File: config.mk
export PLATFORM = asap7
export DESIGN_NAME = ie_operand_mux
export DESIGN_NICKNAME = d
export VERILOG_FILES = /design/src/rtl/ie_pkg.sv /design/src/rtl/ie_lane_sel.sv /design/src/rtl/ie_operand_mux.sv
export SDC_FILE = /design/constraint.sdc
export NUM_CORES = 1
export LEC_CHECK = 0
export BUFFER_PORTS_ARGS = -buffer_cell BUFx2_ASAP7_75t_R
export CORE_MARGIN = 1
export CORE_UTILIZATION = 52
export CORNER = TC
export CTS_CLUSTER_SIZE = 16
export DETAILED_ROUTE_END_ITERATION = 7
export PLACE_DENSITY = 0.87
export SYNTH_ARGS = -nofsm -noshare
export SYNTH_HDL_FRONTEND = slang
export SYNTH_SLANG_ARGS = --single-unit
File: constraint.sdc
# times in ps, capacitances in fF
create_clock -name clk -period 260 [get_ports clk]
set_clock_uncertainty 10 [all_clocks]
set_input_delay 26 -clock clk [delete_from_list [all_inputs] [get_ports clk]]
set_output_delay 26 -clock clk [all_outputs]
set_load 5 [all_outputs]
File: src/rtl/ie_pkg.sv
// Shared constants and the buffer-entry type for the integer-execute operand path.
package ie_pkg;

  localparam int IE_WIDTH = 32;
  localparam int IE_N_IN  = 4;
  localparam int IE_SEL_W = 2;

  typedef struct packed {
    logic [IE_WIDTH-1:0] data;
    logic                sel_err;
  } ie_entry_t;

endpackage

File: src/rtl/ie_lane_sel.sv
// Combinational lane picker: selects one WIDTH-bit lane and flags selectors past the last lane.
module ie_lane_sel import ie_pkg::*; #(
  parameter int WIDTH = IE_WIDTH,
  parameter int N_IN  = IE_N_IN,
  parameter int SEL_W = IE_SEL_W
) (
  input  logic [N_IN*WIDTH-1:0] in_data,
  input  logic [SEL_W-1:0]      sel,
  output logic [WIDTH-1:0]      data,
  output logic                  sel_err
);

  // Compare at 32 bits so a wide selector never aliases onto a real lane.
  always_comb begin
    data    = '0;
    sel_err = (32'(sel) >= N_IN);
    for (int k = 0; k < N_IN; k++) begin
      if (32'(sel) == k) begin
        data = in_data[k*WIDTH +: WIDTH];
      end
    end
  end

endmodule

File: src/rtl/ie_operand_mux.sv
// Operand lane mux feeding a two-entry skid buffer (head + skid) with a sticky selector-error flag.
module ie_operand_mux import ie_pkg::*; #(
  parameter int WIDTH = IE_WIDTH,
  parameter int N_IN  = IE_N_IN,
  parameter int SEL_W = IE_SEL_W
) (
  input  logic                  clk,
  input  logic                  rst_n,
  input  logic [N_IN*WIDTH-1:0] in_data,
  input  logic [SEL_W-1:0]      sel,
  input  logic                  in_valid,
  output logic                  in_ready,
  input  logic                  flush,
  output logic [WIDTH-1:0]      out_data,
  output logic                  out_sel_err,
  output logic                  out_valid,
  input  logic                  out_ready,
  output logic                  err_sticky,
  input  logic                  err_clear
);

  typedef struct packed {
    logic [WIDTH-1:0] data;
    logic             sel_err;
  } entry_t;

  logic [WIDTH-1:0] sel_data;
  logic             sel_err;
  entry_t           cap_p0;
  entry_t           main_p1;
  entry_t           skid_p1;
  logic             main_vld_p1;
  logic             skid_vld_p1;
  logic             main_vld_nxt;
  logic             skid_vld_nxt;
  logic             accept;
  logic             pop;
  logic             load_main_cap;
  logic             load_main_skid;
  logic             load_skid;

  // Stage p0: lane selection on the offered operand
  ie_lane_sel #(
    .WIDTH (WIDTH),
    .N_IN  (N_IN),
    .SEL_W (SEL_W)
  ) u_lane_sel (
    .in_data (in_data),
    .sel     (sel),
    .data    (sel_data),
    .sel_err (sel_err)
  );

  assign cap_p0 = '{data: sel_data, sel_err: sel_err};

  assign in_ready = ~skid_vld_p1;
  assign accept   = in_valid & in_ready;
  assign pop      = main_vld_p1 & out_ready;

  always_comb begin
    main_vld_nxt   = main_vld_p1;
    skid_vld_nxt   = skid_vld_p1;
    load_main_cap  = 1'b0;
    load_main_skid = 1'b0;
    load_skid      = 1'b0;
    if (flush) begin
      main_vld_nxt = 1'b0;
      skid_vld_nxt = 1'b0;
    end else if (!skid_vld_p1) begin
      if (accept && (!main_vld_p1 || pop)) begin
        main_vld_nxt  = 1'b1;
        load_main_cap = 1'b1;
      end else if (accept) begin
        skid_vld_nxt = 1'b1;
        load_skid    = 1'b1;
      end else if (pop) begin
        main_vld_nxt = 1'b0;
      end
    end else if (pop) begin
      skid_vld_nxt   = 1'b0;
      load_main_skid = 1'b1;
    end
  end

  // Stage p1: head and skid registers
  always_ff @(posedge clk or negedge rst_n) begin
    if (!rst_n) begin
      main_vld_p1 <= 1'b0;
      skid_vld_p1 <= 1'b0;
    end else begin
      main_vld_p1 <= main_vld_nxt;
      skid_vld_p1 <= skid_vld_nxt;
    end
  end

  always_ff @(posedge clk) begin
    if (load_main_cap) begin
      main_p1 <= cap_p0;
    end else if (load_main_skid) begin
      main_p1 <= skid_p1;
    end
    if (load_skid) begin
      skid_p1 <= cap_p0;
    end
  end

  // A set on the same edge as a clear must win so no error is lost.
  always_ff @(posedge clk or negedge rst_n) begin
    if (!rst_n) begin
      err_sticky <= 1'b0;
    end else if (accept && cap_p0.sel_err) begin
      err_sticky <= 1'b1;
    end else if (err_clear) begin
      err_sticky <= 1'b0;
    end
  end

  // Data registers carry no reset, so outputs are gated by the head valid bit.
  assign out_valid   = main_vld_p1;
  assign out_data    = main_vld_p1 ? main_p1.data : '0;
  assign out_sel_err = main_vld_p1 & main_p1.sel_err;

endmodule

**After elaboration in Yosys (flattened, before gate mapping)**

Index checks and enable logic that the tools add are counted.

- Memories kept: 0
- Register bits: 66
- ROM bits: 0
- Bits in latches: 0
- Memory bits (writable): 0
- Input port bits: 136
- Word-level logic and storage cells: 44
- Output and inout bits: 36

- $lt $le $gt $ge: 0
- Shift operators: 0
- $mul: 0
- Eq/ne operators: 5
- Bitwise logic cells: 3
- Reduce and logical (&&, ||, !) cells: 7
- Div/mod/pow operators: 0
- Add/sub/neg operators: 0
- Multiplexer cells: 25

Operators with widths:

| kind | number |
|---|---|
| $mux 32 | 5 |
| $mux 33 | 2 |
| $mux 1 | 18 |
| $eq 2x2->1 const B | 2 |
| $ne 3x2->1 const B | 1 |
| $reduce_and 3->1 | 1 |
| $reduce_bool 3->1 | 1 |
| $and 1x1->1 | 2 |
| $eq 2x1->1 const B | 1 |
| $logic_not 2->1 | 1 |
| $ne 2x2->1 const B | 1 |
| $reduce_bool 2->1 | 1 |
| $logic_and 1x1->1 | 1 |
| $logic_not 1->1 | 1 |
| $logic_or 1x1->1 | 1 |
| $not 1->1 | 1 |

**Logic depth before layout (Yosys ltp)**

Gate-level depths: netlist of run 1.

- Depth after elaboration: 7
- Mapped depth: 7
- Gate-level depth less buffers: 4

**By module**

Synthesis of run 1 repeated with hierarchy kept, for this count alone.

- Cell total of the unflattened synthesis: 688
- Area, all modules: 85.730 um^2

Modules (own cells, without submodules):

| module | area an instance (um^2) | instances | cells each | seq. area each (um^2) |
|---|---|---|---|---|
| ie_operand_mux | 62.184 | 1 | 441 | 20.383 |
| ie_lane_sel | 23.547 | 1 | 247 | 0.000 |

**Worst setup path before layout of run 1**

No wires, ideal clock.

- Path kind: register to register
- Start: register skid_vld_p1
- End: register main_p1[17] in the netlist's numbering
- Path buffers: 2
- Setup slack: -15.4 ps
- Period minus slack after synthesis: 275.4 ps
- Data arrival time: 247.4 ps
- Cell stages (with the launch flop): 7
- Cell sequence: DFFASRHQNx1 > NAND2x1 > AOI211x1 > BUFx3 > BUFx2 > OAI21x1 > OA21x2

- Cells in the longest elaborated chain, start to end: 7

RTL lines:

| item | line | text |
|---|---|---|
| start: declaration | ie_operand_mux.sv:33 | `logic skid_vld_p1;` |
| start signal: assignment | ie_operand_mux.sv:92 | `skid_vld_p1 <= skid_vld_nxt;` |
| $not 1->1 | ie_operand_mux.sv:56 | `assign in_ready = ~skid_vld_p1;` |
| $and 1x1->1 | ie_operand_mux.sv:57 | `assign accept = in_valid & in_ready;` |
| $logic_and 1x1->1 | ie_operand_mux.sv:70 | `if (accept && (!main_vld_p1 \|\| pop)) begin` |
| $mux 1 | ie_operand_mux.sv:70 |  |
| $mux 1 | ie_operand_mux.sv:69 | `end else if (!skid_vld_p1) begin` |
| $mux 1 | ie_operand_mux.sv:66 | `if (flush) begin` |
| $mux 33 or $reduce_bool 2->1 (tied branches) | -- |  |
| end signal: assignment | ie_operand_mux.sv:98 | `main_p1 <= cap_p0;` |
| end signal: assignment | ie_operand_mux.sv:100 | `main_p1 <= skid_p1;` |
| end: declaration | ie_operand_mux.sv:30 | `entry_t main_p1;` |

Parallel ways exist; a longest one is shown, timed or not.
A chain may end at the register's enable or synchronous reset.

**Worst setup path after layout of run 1**

- Start: register main_vld_p1 (netlist: out_valid)
- End: output out_data[10]

- Cells in the longest elaborated chain, start to end: 1

RTL lines:

| item | line | text |
|---|---|---|
| start: declaration | ie_operand_mux.sv:32 | `logic main_vld_p1;` |
| start signal: assignment | ie_operand_mux.sv:91 | `main_vld_p1 <= main_vld_nxt;` |
| $mux 32 | ie_operand_mux.sv:120 | `assign out_data = main_vld_p1 ? main_p1.data : '0;` |
| end: declaration | ie_operand_mux.sv:14 | `output logic [WIDTH-1:0] out_data,` |

Every way passes these cells.

==> results_dict.tcl, run 1 <==
set metrics [dict create \
    maxSlewHeadroom 0.780 \
    timing.hold.worst_endpoint "skid_vld_p1" \
    endpoint_kind "primary output" \
    post_synth_num_cell_types 25 \
    layout.nets 857 \
    timing.max_cap.violations 0 \
    leakagePower_nw 70.3 \
    m2_routed_length_microns 516 \
    m3_length_microns 776 \
    drc 0 \
    ys_ff_latch 66 \
    design.portCount 172 \
    grt_max_degree 40 \
    grt_usage 0.110 \
    finalWorstSetupSlack_ps -0.463 \
    setup.worst_path.start_class "flip-flop" \
    worst_hold_startpoint "out_ready" \
    synthCells 554 \
    core_sq_um 123 \
    diodes 0 \
    htree_num_levels 3 \
    worst_hold_path.num_cells 3 \
    sequential_element_share_of_the_synthesized_area 0.300 \
    first_global_vias 5557 \
    chipWidth_microns 13.2 \
    initialDrtViolationCount 151 \
    global_route_wire_length_before_repair_mm 2.52 \
    worst_hold_path_type "primary input to flip-flop" \
    combinationalPowerShare 0.307 \
    floorplan.initialDensity 0.525 \
    worst_r2r_path_depth 6 \
    syn-cell-area_sq_um 64.7 \
    final_setup_violation_count 1 \
    internal-power_mw 0.708 \
    power.sequential.fraction 0.475 \
    dp.final_hpwl_mm 1.20 \
    cts_inserted_buffers 9 \
    drt-vias-per-instance 6.98 \
    setup_slack_of_the_worst_register_to_register_path_ps 6 \
    via_count 5623 \
    worst_margin_pin_slew_ps 70.3 \
    critPathRequiredTime_ps 224 \
    yosysTopAreaCell "DFFHQNx1_ASAP7_75t_R" \
    buffering_stage_count_on_the_worst_path_with_inverters_included 2 \
    clk_latency_ps 62 \
    grt-ovfl-total 0 \
    synth.avg_cell_area_sq_um 0.117 \
    postLayoutCellArea_sq_um 81.5 \
    violations "negative setup slack" \
    fin_crit_ps 260 \
    tritoncts "built" \
    port-buffer-count 168 \
    die_area_sq_um 173 \
    worst_ir_drop_vdd_v 0.00655 \
    final_min_period_over_clock_period 1.00 \
    rsz_0062_raised_after_global_routing "true" \
    netSwitchingFraction 0.308 \
    maximum_operating_frequency_ghz 3.84 \
    drtPass1Iterations 3 \
    die_h_microns 13.2 \
    post_route_cells_drive_above_1_share 0.445 \
    clock_tree_root "BUFx4_ASAP7_75t_R" \
    critical_path.cell_chain "BUFx10 -> NOR2x1 -> BUFx3" \
    yosysWarningCount 1 \
    m4_length_microns 168 \
    r2r_startpoint "out_valid" \
    reg2reg_to "main_p1[10]" \
    commonest_cells_after_routing_fill_and_taps_aside "BUFx2_ASAP7_75t_R, INVx1_ASAP7_75t_R, NAND2x1_ASAP7_75t_R, OA211x2_ASAP7_75t_R, DFFHQNx1_ASAP7_75t_R" \
    placement_rows 41 \
    synthTopCellsByArea "DFFHQNx1_ASAP7_75t_R, OA211x2_ASAP7_75t_R, NAND2x1_ASAP7_75t_R" \
    power.share.clock 0.218 \
    cp_data_arrival_time_ps 224 \
    fin_tns_setup_ps -0.463 \
    drt.antenna.violating_nets 0 \
    synth_top_area_frac 0.288 \
    critical_path.slowest_cell "DFFASRHQNx1_ASAP7_75t_R" \
    clkSinkCount 66 \
    cpLargestDelayFamily "flip-flops" \
    drv_slew 0 \
    wl_per_cell_microns 1.93 \
    critical_path.max_stage_delay_ps 70 \
    switching_power_mw 0.315 \
    layout.cells.most_common "BUFx2_ASAP7_75t_R" \
    finish.utilization 0.662 \
    status "finished with violations" \
    route.final.wire_length_mm 1.56 \
    placed_cell_area_sq_um 77.7 \
    critical_path_peak_fanout 28 \
    area_growth_pct 26.0 \
    clk_pin_slew_ps 21 \
    globalplace.congestion 0.535 \
    final-hold-violation-count 0 \
    timing_worst_setup_path_type "flip-flop to primary output" \
    cts-root-to-sink-buffers 2 \
    p_per_area_mw_per_mm2 12600 \
    hold_ws_ps 6.14 \
]
==> flip-flops by register name, summed over array words and instances, names as in the netlist <==
register / count
skid_p1: 32
main_p1: 32
out_valid: 1
skid_vld_p1: 1
==> cells in the mapped netlist <==
| cell | count |
|---|---|
| INVx1_ASAP7_75t_R | 73 |
| NAND2x1_ASAP7_75t_R | 72 |
| OA211x2_ASAP7_75t_R | 65 |
| DFFHQNx1_ASAP7_75t_R | 64 |
| OAI21x1_ASAP7_75t_R | 50 |
| NOR2x1_ASAP7_75t_R | 45 |
| OA21x2_ASAP7_75t_R | 32 |
| AND4x1_ASAP7_75t_R | 28 |
| AOI21x1_ASAP7_75t_R | 26 |
| BUFx2_ASAP7_75t_R | 26 |
| OR3x1_ASAP7_75t_R | 25 |
| BUFx3_ASAP7_75t_R | 16 |
| BUFx6f_ASAP7_75t_R | 6 |
| AO221x1_ASAP7_75t_R | 5 |
| AO21x1_ASAP7_75t_R | 4 |
| BUFx4f_ASAP7_75t_R | 4 |
| AOI211x1_ASAP7_75t_R | 3 |
| DFFASRHQNx1_ASAP7_75t_R | 2 |
| OR4x1_ASAP7_75t_R | 2 |
| AND3x1_ASAP7_75t_R | 1 |
| BUFx12f_ASAP7_75t_R | 1 |
| INVx2_ASAP7_75t_R | 1 |
| NOR2x2_ASAP7_75t_R | 1 |
| TIEHIx1_ASAP7_75t_R | 1 |
| TIELOx1_ASAP7_75t_R | 1 |
==> power groups by stage <==
stage          clock network (mW)  logic [mW]  registers, mW
2_1_floorplan                   0       0.229          0.492
3_3_place_gp                    0       0.293          0.496
3_5_place_dp                    0       0.300          0.499
4_1_cts                     0.223       0.305          0.486
5_1_grt                     0.234       0.329          0.491
6_report                    0.223       0.315          0.486
==> timing repair <==
action                                  in CTS  in global routing
gates resized for setup                     12                 35
hold endpoints to repair                     3                  0
setup buffers                                1                  5
hold buffers                                 7                  0
pin swaps                                    0                  1
endpoints found under the setup margin      32                 57
==> worst max path at each step <==
stage                     start           end  slack, ps  cells after the start
floorplan           skid_vld_p1   skid_p1[10]        -12                      6
finish                out_valid  out_data[10]       -0.5                      3
global route          out_valid   out_data[4]         -8                      3
global placement      out_valid   main_p1[12]          8                      5
detailed placement    out_valid   main_p1[12]          4                      5
CTS                   out_valid   out_data[4]          1                      3
==> worst reg2reg max path, stage delays in order, from the launching register on <==
cell and delay [ps]:
DFFASRHQNx1_ASAP7_75t_R 70, BUFx6f_ASAP7_75t_R 30, NOR2x2_ASAP7_75t_R 26, BUFx6f_ASAP7_75t_R 29
AND3x1_ASAP7_75t_R 29, NOR2x1_ASAP7_75t_R 21, AO221x1_ASAP7_75t_R 36
==> metal layers <==
layer	vias to the layer above	part of all wire	global-route usage
M1	2213	-	-
M2	2914	0.33	0.223
M3	395	0.50	0.228
M4	101	0.11	0.0345
M5	0	0.061	0.0499
M6	0	0	0
M7	-	0	0
==> area by class of cell <==
type / count / area, sq um
Fill cell: 634 / 41.6
Multi-Input combinational cell: 359 / 37.1
Sequential cell: 66 / 19.4
Timing Repair Buffer: 207 / 17.4
Inverter: 74 / 3.25
Tap cell: 82 / 2.39
Clock buffer: 13 / 1.66
Tie cell: 4 / 0.175
Clock inverter: 1 / 0.0729
==> through the flow <==
step           worst slack [ps]  cells  power (mW)
2_1_floorplan             -12.0    556       0.721
3_3_place_gp               8.13    780       0.789
3_5_place_dp               3.74    780       0.798
4_1_cts                   0.962    801        1.01
5_1_grt                   -7.69    806        1.05
6_report                 -0.463    806        1.02
==> kinds of logic (layout without fill, tap and decap cells) <==
kind of cell / after synthesis / count (layout) / synth area share
AO/OA/AOI/OAI: 185 / 185 / 0.330
buffers and inverters: 127 / 295 / 0.126
flip-flops: 66 / 66 / 0.300
other: 2 / 4 / 0.00135
AND/OR/NAND/NOR: 174 / 174 / 0.243
(Power assumes the default switching activity.)
==> inputs of run 2 (changes only) <==
--- a/config.mk
+++ b/config.mk
@@ -5,13 +5,14 @@
 export SDC_FILE = /design/constraint.sdc
 export NUM_CORES = 1
 export LEC_CHECK = 0
+export ABC_AREA = 1
 export BUFFER_PORTS_ARGS = -buffer_cell BUFx2_ASAP7_75t_R
 export CORE_MARGIN = 1
-export CORE_UTILIZATION = 52
+export CORE_UTILIZATION = 54
 export CORNER = TC
 export CTS_CLUSTER_SIZE = 16
 export DETAILED_ROUTE_END_ITERATION = 7
-export PLACE_DENSITY = 0.87
+export PLACE_DENSITY = 0.88
 export SYNTH_ARGS = -nofsm -noshare
 export SYNTH_HDL_FRONTEND = slang
 export SYNTH_SLANG_ARGS = --single-unit
==> run 2 against run 1 <==
Effect of this change: the flow still finishes with violations (negative setup slack); sequential power grew 5.8%; critical endpoint is now out_data[30]; sequential cell count is the same; hold slack lost 5.2 ps; core utilization grew 10 points; critical path depth grew 1; largest power group unchanged; global-route usage grew 0.70 points; design area grew 27%; wire length grew 19%; via count grew 8.9%; first-iteration DRC count shrank 36%.
==> results_dict.tcl, run 2 <==
set metrics [dict create \
    status "finished with violations" \
    violations "negative setup slack" \
    tritoncts "built" \
    grt_usage 0.117 \
    post_synth_num_cell_types 26 \
    postLayoutCellArea_sq_um 104 \
    die_h_microns 13.7 \
    endpoint_kind "primary output" \
    leakagePower_nw 90.2 \
    finish.utilization 0.767 \
    timing.hold.worst_endpoint "skid_p1[11]" \
    die_area_sq_um 188 \
    syn-cell-area_sq_um 74.3 \
    clkSinkCount 66 \
    ys.flop_type "DFFHQNx1_ASAP7_75t_R" \
    drv_slew 0 \
    diodes 0 \
    yosysTopAreaCell "DFFHQNx1_ASAP7_75t_R" \
    placed_cell_area_sq_um 88.5 \
    rsz_0062_raised_after_global_routing "true" \
    grt-ovfl-total 0 \
    clk_pin_slew_ps 26 \
    yosysMostFrequentCell "OAI21x1_ASAP7_75t_R" \
    p_per_area_mw_per_mm2 12800 \
    maxSlewHeadroom 0.579 \
    critPathRequiredTime_ps 224 \
    finalWorstSetupSlack_ps -3.38 \
    synth_top_area_frac 0.251 \
    floorplan.initialDensity 0.548 \
    clock_tree_root "BUFx4_ASAP7_75t_R" \
    worst_r2r_path_depth 8 \
    wl_per_cell_microns 1.92 \
    initialDrtViolationCount 97 \
    route.final.wire_length_mm 1.85 \
    yosysWarningCount 1 \
    design.portCount 172 \
    cp_data_arrival_time_ps 227 \
    worst_ir_drop_vdd_v 0.00561 \
    timing.critical_path.from "out_valid" \
    drtPass1Iterations 2 \
    r2r_startpoint "out_valid" \
    fin_crit_ps 263 \
    clk_latency_ps 64 \
    dp.final_hpwl_mm 1.25 \
    drt.antenna.violating_nets 0 \
    post_route_cells_drive_above_1_share 0.437 \
    final_setup_violation_count 23 \
    globalplace.congestion 0.531 \
    worst_margin_pin_slew_ps 135 \
    via_count 6122 \
    reg2reg_to "main_p1[27]" \
    grt_max_degree 27 \
    synthTopCellsByArea "DFFHQNx1_ASAP7_75t_R, OAI21x1_ASAP7_75t_R, NAND3x1_ASAP7_75t_R" \
    layout.nets 1008 \
    cts_inserted_buffers 9 \
    layout.cells.most_common "BUFx2_ASAP7_75t_R" \
    synth.avg_cell_area_sq_um 0.126 \
    ys_ff_latch 66 \
    final_min_period_over_clock_period 1.01 \
    critical_path_peak_fanout 6 \
    yosys-top-cells-count "OAI21x1_ASAP7_75t_R, INVx1_ASAP7_75t_R, NAND2x1_ASAP7_75t_R" \
    drc 0 \
    setup.worst_path.start_class "flip-flop" \
    cts-root-to-sink-buffers 2 \
    port-buffer-count 168 \
    worst_hold_startpoint "in_data[10]" \
    drt-vias-per-instance 6.36 \
    first_global_vias 6213 \
    timing.max_cap.violations 0 \
    synthCells 591 \
    ys_async_rst_share 0.0303 \
    top_regs "main_p1 x32, skid_p1 x32" \
    worst_hold_path.num_cells 5 \
    final-hold-violation-count 0 \
    commonest_cells_after_routing_fill_and_taps_aside "BUFx2_ASAP7_75t_R, OAI21x1_ASAP7_75t_R, INVx1_ASAP7_75t_R, NAND2x1_ASAP7_75t_R, DFFHQNx1_ASAP7_75t_R" \
    area_growth_pct 39.8 \
    htree_num_levels 3 \
    core_sq_um 135 \
    timing_worst_setup_path_type "flip-flop to primary output" \
    chipWidth_microns 13.7 \
    global_route_wire_length_before_repair_mm 2.87 \
    worst_hold_path_type "primary input to flip-flop" \
    maximum_operating_frequency_ghz 3.80 \
    placement_rows 43 \
    sequential_element_share_of_the_synthesized_area 0.261 \
    setup_slack_of_the_worst_register_to_register_path_ps 1 \
]
run 2: changes by cell type after synthesis, sizes merged, moves of 25 or more:
cell,before,now
OA21,32,0
AND4,28,0
OAI22,0,26
NOR2,46,94
OA211,65,0
NAND3,0,39
NOR3,0,33
OAI21,50,108
OR3,25,0
run 2: final cells by class:
cell class,instances,area [sq um]
Sequential cell,66,19.4
Timing Repair Buffer,303,25.6
Timing Repair inverter,2,0.175
Tie cell,4,0.175
Tap cell,86,2.51
Fill cell,518,31.6
Clock buffer,16,3.43
Multi-Input combinational cell,388,48.0
Inverter,98,4.48
run 2: worst max-delay path by stage:
stage | slack [ps] | cells after the start | end
detailed placement | -4 | 6 | main_p1[23]
global route | -11 | 4 | out_data[30]
floorplan | -22 | 6 | main_p1[10]
CTS | -5 | 4 | out_data[25]
finish | -3 | 4 | out_data[30]
global placement | 2 | 6 | main_p1[26]
run 2: what timing repair did:
item	in CTS	in global routing
gates cloned	2	5
setup endpoints to repair	49	78
gates resized for setup	50	50
endpoints found under the hold margin	53	0
hold buffers	96	0
pin swaps	2	10
setup buffers	3	12
run 2: cells by family (layout without fill, tap and decap cells):
logic type,count (synthesis),count (layout),share of synthesized area
buffers and inverters,135,419,0.110
AND/OR/NAND/NOR,239,239,0.384
flip-flops,66,66,0.261
other,2,4,0.00118
AO/OA/AOI/OAI,149,149,0.244
run 2: report_power, final:
part | leakage (nW) | internal [mW] | total, mW | switching, mW
Combinational | 70.2 | 0.187 | 0.421 | 0.234
Clock | 5.10 | 0.276 | 0.397 | 0.121
Sequential | 15.0 | 0.435 | 0.514 | 0.0793
Total | 90.2 | 0.897 | 1.33 | 0.434
run 2: critical path, cell delays in order (launching register included):
cell and delay, ps:
DFFASRHQNx1_ASAP7_75t_R 68, BUFx6f_ASAP7_75t_R 30, BUFx6f_ASAP7_75t_R 25, NOR2x1_ASAP7_75t_R 13
BUFx3_ASAP7_75t_R 25
run 2: metrics by stage:
stage               instances  TNS (ps)  worst slack (ps)  total power, mW  hold WS [ps]
CTS                       950     -42.2             -4.60             1.30         0.184
global placement          833         0              1.73            0.870          8.52
finish                    963     -41.8             -3.38             1.33         0.983
global route              963      -330             -10.8             1.37         0.231
floorplan                 593     -1171             -21.9            0.800         -5.16
detailed placement        833     -40.1             -3.88            0.880          8.73
run 2: layer usage:
layer  GRT usage  wire length [microns]  vias up
M4        0.0304                    152      116
M2         0.236                    626     3190
M6             0                      0        0
M7             0                      0        -
M5        0.0534                    113        0
M3         0.246                    952      377
M1             -                      -     2439
==> inputs of run 3 (changes only) <==
--- a/config.mk
+++ b/config.mk
@@ -6,7 +6,7 @@
 export NUM_CORES = 1
 export LEC_CHECK = 0
 export ABC_AREA = 1
-export BUFFER_PORTS_ARGS = -buffer_cell BUFx2_ASAP7_75t_R
+export BUFFER_PORTS_ARGS = -buffer_cell BUFx4_ASAP7_75t_R
 export CORE_MARGIN = 1
 export CORE_UTILIZATION = 54
 export CORNER = TC
==> run 3 against run 2 <==
Effect of this change: the flow still finishes with violations (negative setup slack); highest routed layer unchanged; first-iteration DRC count fell by 39%; via count shrank 6.7%; sequential share of layout area barely moved; critical path type is now flip-flop to flip-flop.
==> results_dict.tcl, run 3 (synthesized netlist as in run 2, its figures left out) <==
set metrics [dict create \
    status "finished with violations" \
    violations "negative setup slack" \
    endpoint_kind "flip-flop" \
    placement_rows 43 \
    worst_margin_pin_slew_ps 123 \
    power.sequential.fraction 0.414 \
    clk_latency_ps 62 \
    netSwitchingFraction 0.342 \
    timing.max_cap.violations 0 \
    fillers 572 \
    clkSinkCount 66 \
    grt_max_degree 28 \
    area_growth_pct 40.0 \
    final_cell_count_no_fill 895 \
    clk_pin_slew_ps 24 \
    cts_inserted_buffers 9 \
    maxSlewHeadroom 0.616 \
    maximum_operating_frequency_ghz 3.67 \
    combinationalPowerShare 0.338 \
    m4_length_microns 154 \
    critical_path_peak_fanout 5 \
    hold_ws_ps 1.15 \
    dp.final_hpwl_mm 1.27 \
    leakagePower_nw 96.5 \
    final_min_period_over_clock_period 1.05 \
    final-hold-violation-count 0 \
    commonest_cells_after_routing_fill_and_taps_aside "BUFx4_ASAP7_75t_R, OAI21x1_ASAP7_75t_R, INVx1_ASAP7_75t_R, NAND2x1_ASAP7_75t_R, DFFHQNx1_ASAP7_75t_R" \
    via_count 5713 \
    initialDrtViolationCount 59 \
    fin_crit_ps 273 \
    drt.antenna.violating_nets 0 \
    tritoncts "built" \
    top_regs "main_p1 x32, skid_p1 x32" \
    power.total_mw 1.25 \
    wl_per_cell_microns 1.92 \
    drv_slew 0 \
    cts-root-to-sink-buffers 2 \
    port-buffer-count 168 \
    post_route_cells_drive_above_1_share 0.393 \
    floorplan.initialDensity 0.548 \
    grt_usage 0.104 \
    drc 0 \
    fin_tns_setup_ps -200 \
    layout.nets 940 \
    p_per_area_mw_per_mm2 12000 \
    first_global_vias 5678 \
    power.share.clock 0.248 \
    core_sq_um 135 \
    m2_routed_length_microns 597 \
    design.portCount 172 \
    drtPass1Iterations 3 \
    rsz_0062_raised_after_global_routing "true" \
    switching_power_mw 0.426 \
    die_area_sq_um 188 \
    final_setup_violation_count 45 \
    setup.worst_path.start_class "flip-flop" \
    globalplace.congestion 0.530 \
    layout.cells.most_common "BUFx4_ASAP7_75t_R" \
    grt-ovfl-total 0 \
    route.final.wire_length_mm 1.71 \
    worst_ir_drop_vdd_v 0.00630 \
    post-place-cells 834 \
    finalWorstSetupSlack_ps -12.7 \
    cp_data_arrival_time_ps 314 \
    worst_hold_path_type "primary input to flip-flop" \
    m3_length_microns 870 \
    drt-vias-per-instance 6.38 \
    diodes 0 \
    die_h_microns 13.7 \
    clock_tree_root "BUFx4_ASAP7_75t_R" \
    internal-power_mw 0.819 \
    critPathRequiredTime_ps 302 \
    global_route_wire_length_before_repair_mm 2.58 \
    htree_num_levels 3 \
    timing_worst_setup_path_type "flip-flop to flip-flop" \
    chipWidth_microns 13.7 \
]
## run 3: cell count changes in the layout (fill, tap and decap cells not counted), moves of 2 or more
cell                 change
BUFx12f_ASAP7_75t_R      +3
BUFx4_ASAP7_75t_R      +149
NAND2x1_ASAP7_75t_R      +2
BUFx4f_ASAP7_75t_R      +14
BUFx2_ASAP7_75t_R      -216
INVx6_ASAP7_75t_R        +2
BUFx3_ASAP7_75t_R       -22
BUFx10_ASAP7_75t_R       +4
NAND2x2_ASAP7_75t_R      -2
NOR2x2_ASAP7_75t_R       +5
NOR2x1_ASAP7_75t_R       -4
BUFx24_ASAP7_75t_R       -3
## run 3: what timing repair did
action,in CTS,in global routing
endpoints found under the hold margin,9,2
gates cloned,0,7
hold buffers,12,5
gates resized for setup,29,53
setup buffers,1,20
endpoints found under the setup margin,46,64
pin swaps,0,19
## run 3: worst paths after layout
check,startpoint,endpoint,slack [ps],depth (start not counted)
setup / recovery,skid_vld_p1,main_p1[4],-13,9
hold / removal,in_data[27],skid_p1[28],1,5
setup reg to reg,skid_vld_p1,main_p1[4],-13,9
hold reg to reg,skid_p1[32],skid_p1[32],41,1
max in group asynchronous,rst_n,out_valid,214,5
min in group asynchronous,rst_n,skid_vld_p1,9,5
## run 3: area by class of cell
cell class,instances,area [sq um],area share
clock buffer,14,2.41,0.0231
clock inverter,2,0.190,0.00182
tap,86,2.51,0.0241
inverter,98,4.48,0.0430
sequential,66,19.4,0.187
tie,4,0.175,0.00168
multi-input combinational,389,48.4,0.466
timing repair buffer,235,26.3,0.253
timing repair inverter,1,0.117,0.00112
## run 3: routing by layer
layer  vias to the layer above  share of wire  track usage
M7                           -              0            0
M6                           0              0            0
M5                           0          0.054       0.0395
M4                         104          0.090       0.0327
M3                         326           0.51        0.218
M2                        2980           0.35        0.216
M1                        2303              -            -
## run 3: through the flow
stage / setup WS, ps / area (sq um) / util
floorplan: -21.9 / 76.0 / -
global placement: -0.593 / 93.8 / 0.692
finish: -12.7 / 104 / 0.768
CTS: -5.45 / 98.0 / 0.724
detailed placement: -6.01 / 93.8 / 0.692
global route: -16.7 / 104 / 0.768
## run 3: power groups by stage
| stage | Combinational [mW] | Sequential [mW] | Clock, mW |
|---|---|---|---|
| 2_1_floorplan | 0.283 | 0.516 | 0 |
| 3_3_place_gp | 0.382 | 0.521 | 0 |
| 3_5_place_dp | 0.389 | 0.524 | 0 |
| 4_1_cts | 0.400 | 0.510 | 0.308 |
| 5_1_grt | 0.438 | 0.521 | 0.319 |
| 6_report | 0.421 | 0.516 | 0.309 |
## run 3: worst max-delay path, stage by stage, from the launching register on
cell and delay [ps]:
DFFASRHQNx1_ASAP7_75t_R 72, BUFx3_ASAP7_75t_R 28, OR2x2_ASAP7_75t_R 28, NOR2x2_ASAP7_75t_R 22
BUFx6f_ASAP7_75t_R 26, INVx8_ASAP7_75t_R 10, BUFx12f_ASAP7_75t_R 21, NOR2x2_ASAP7_75t_R 13
NOR2x2_ASAP7_75t_R 15, NOR2x2_ASAP7_75t_R 10
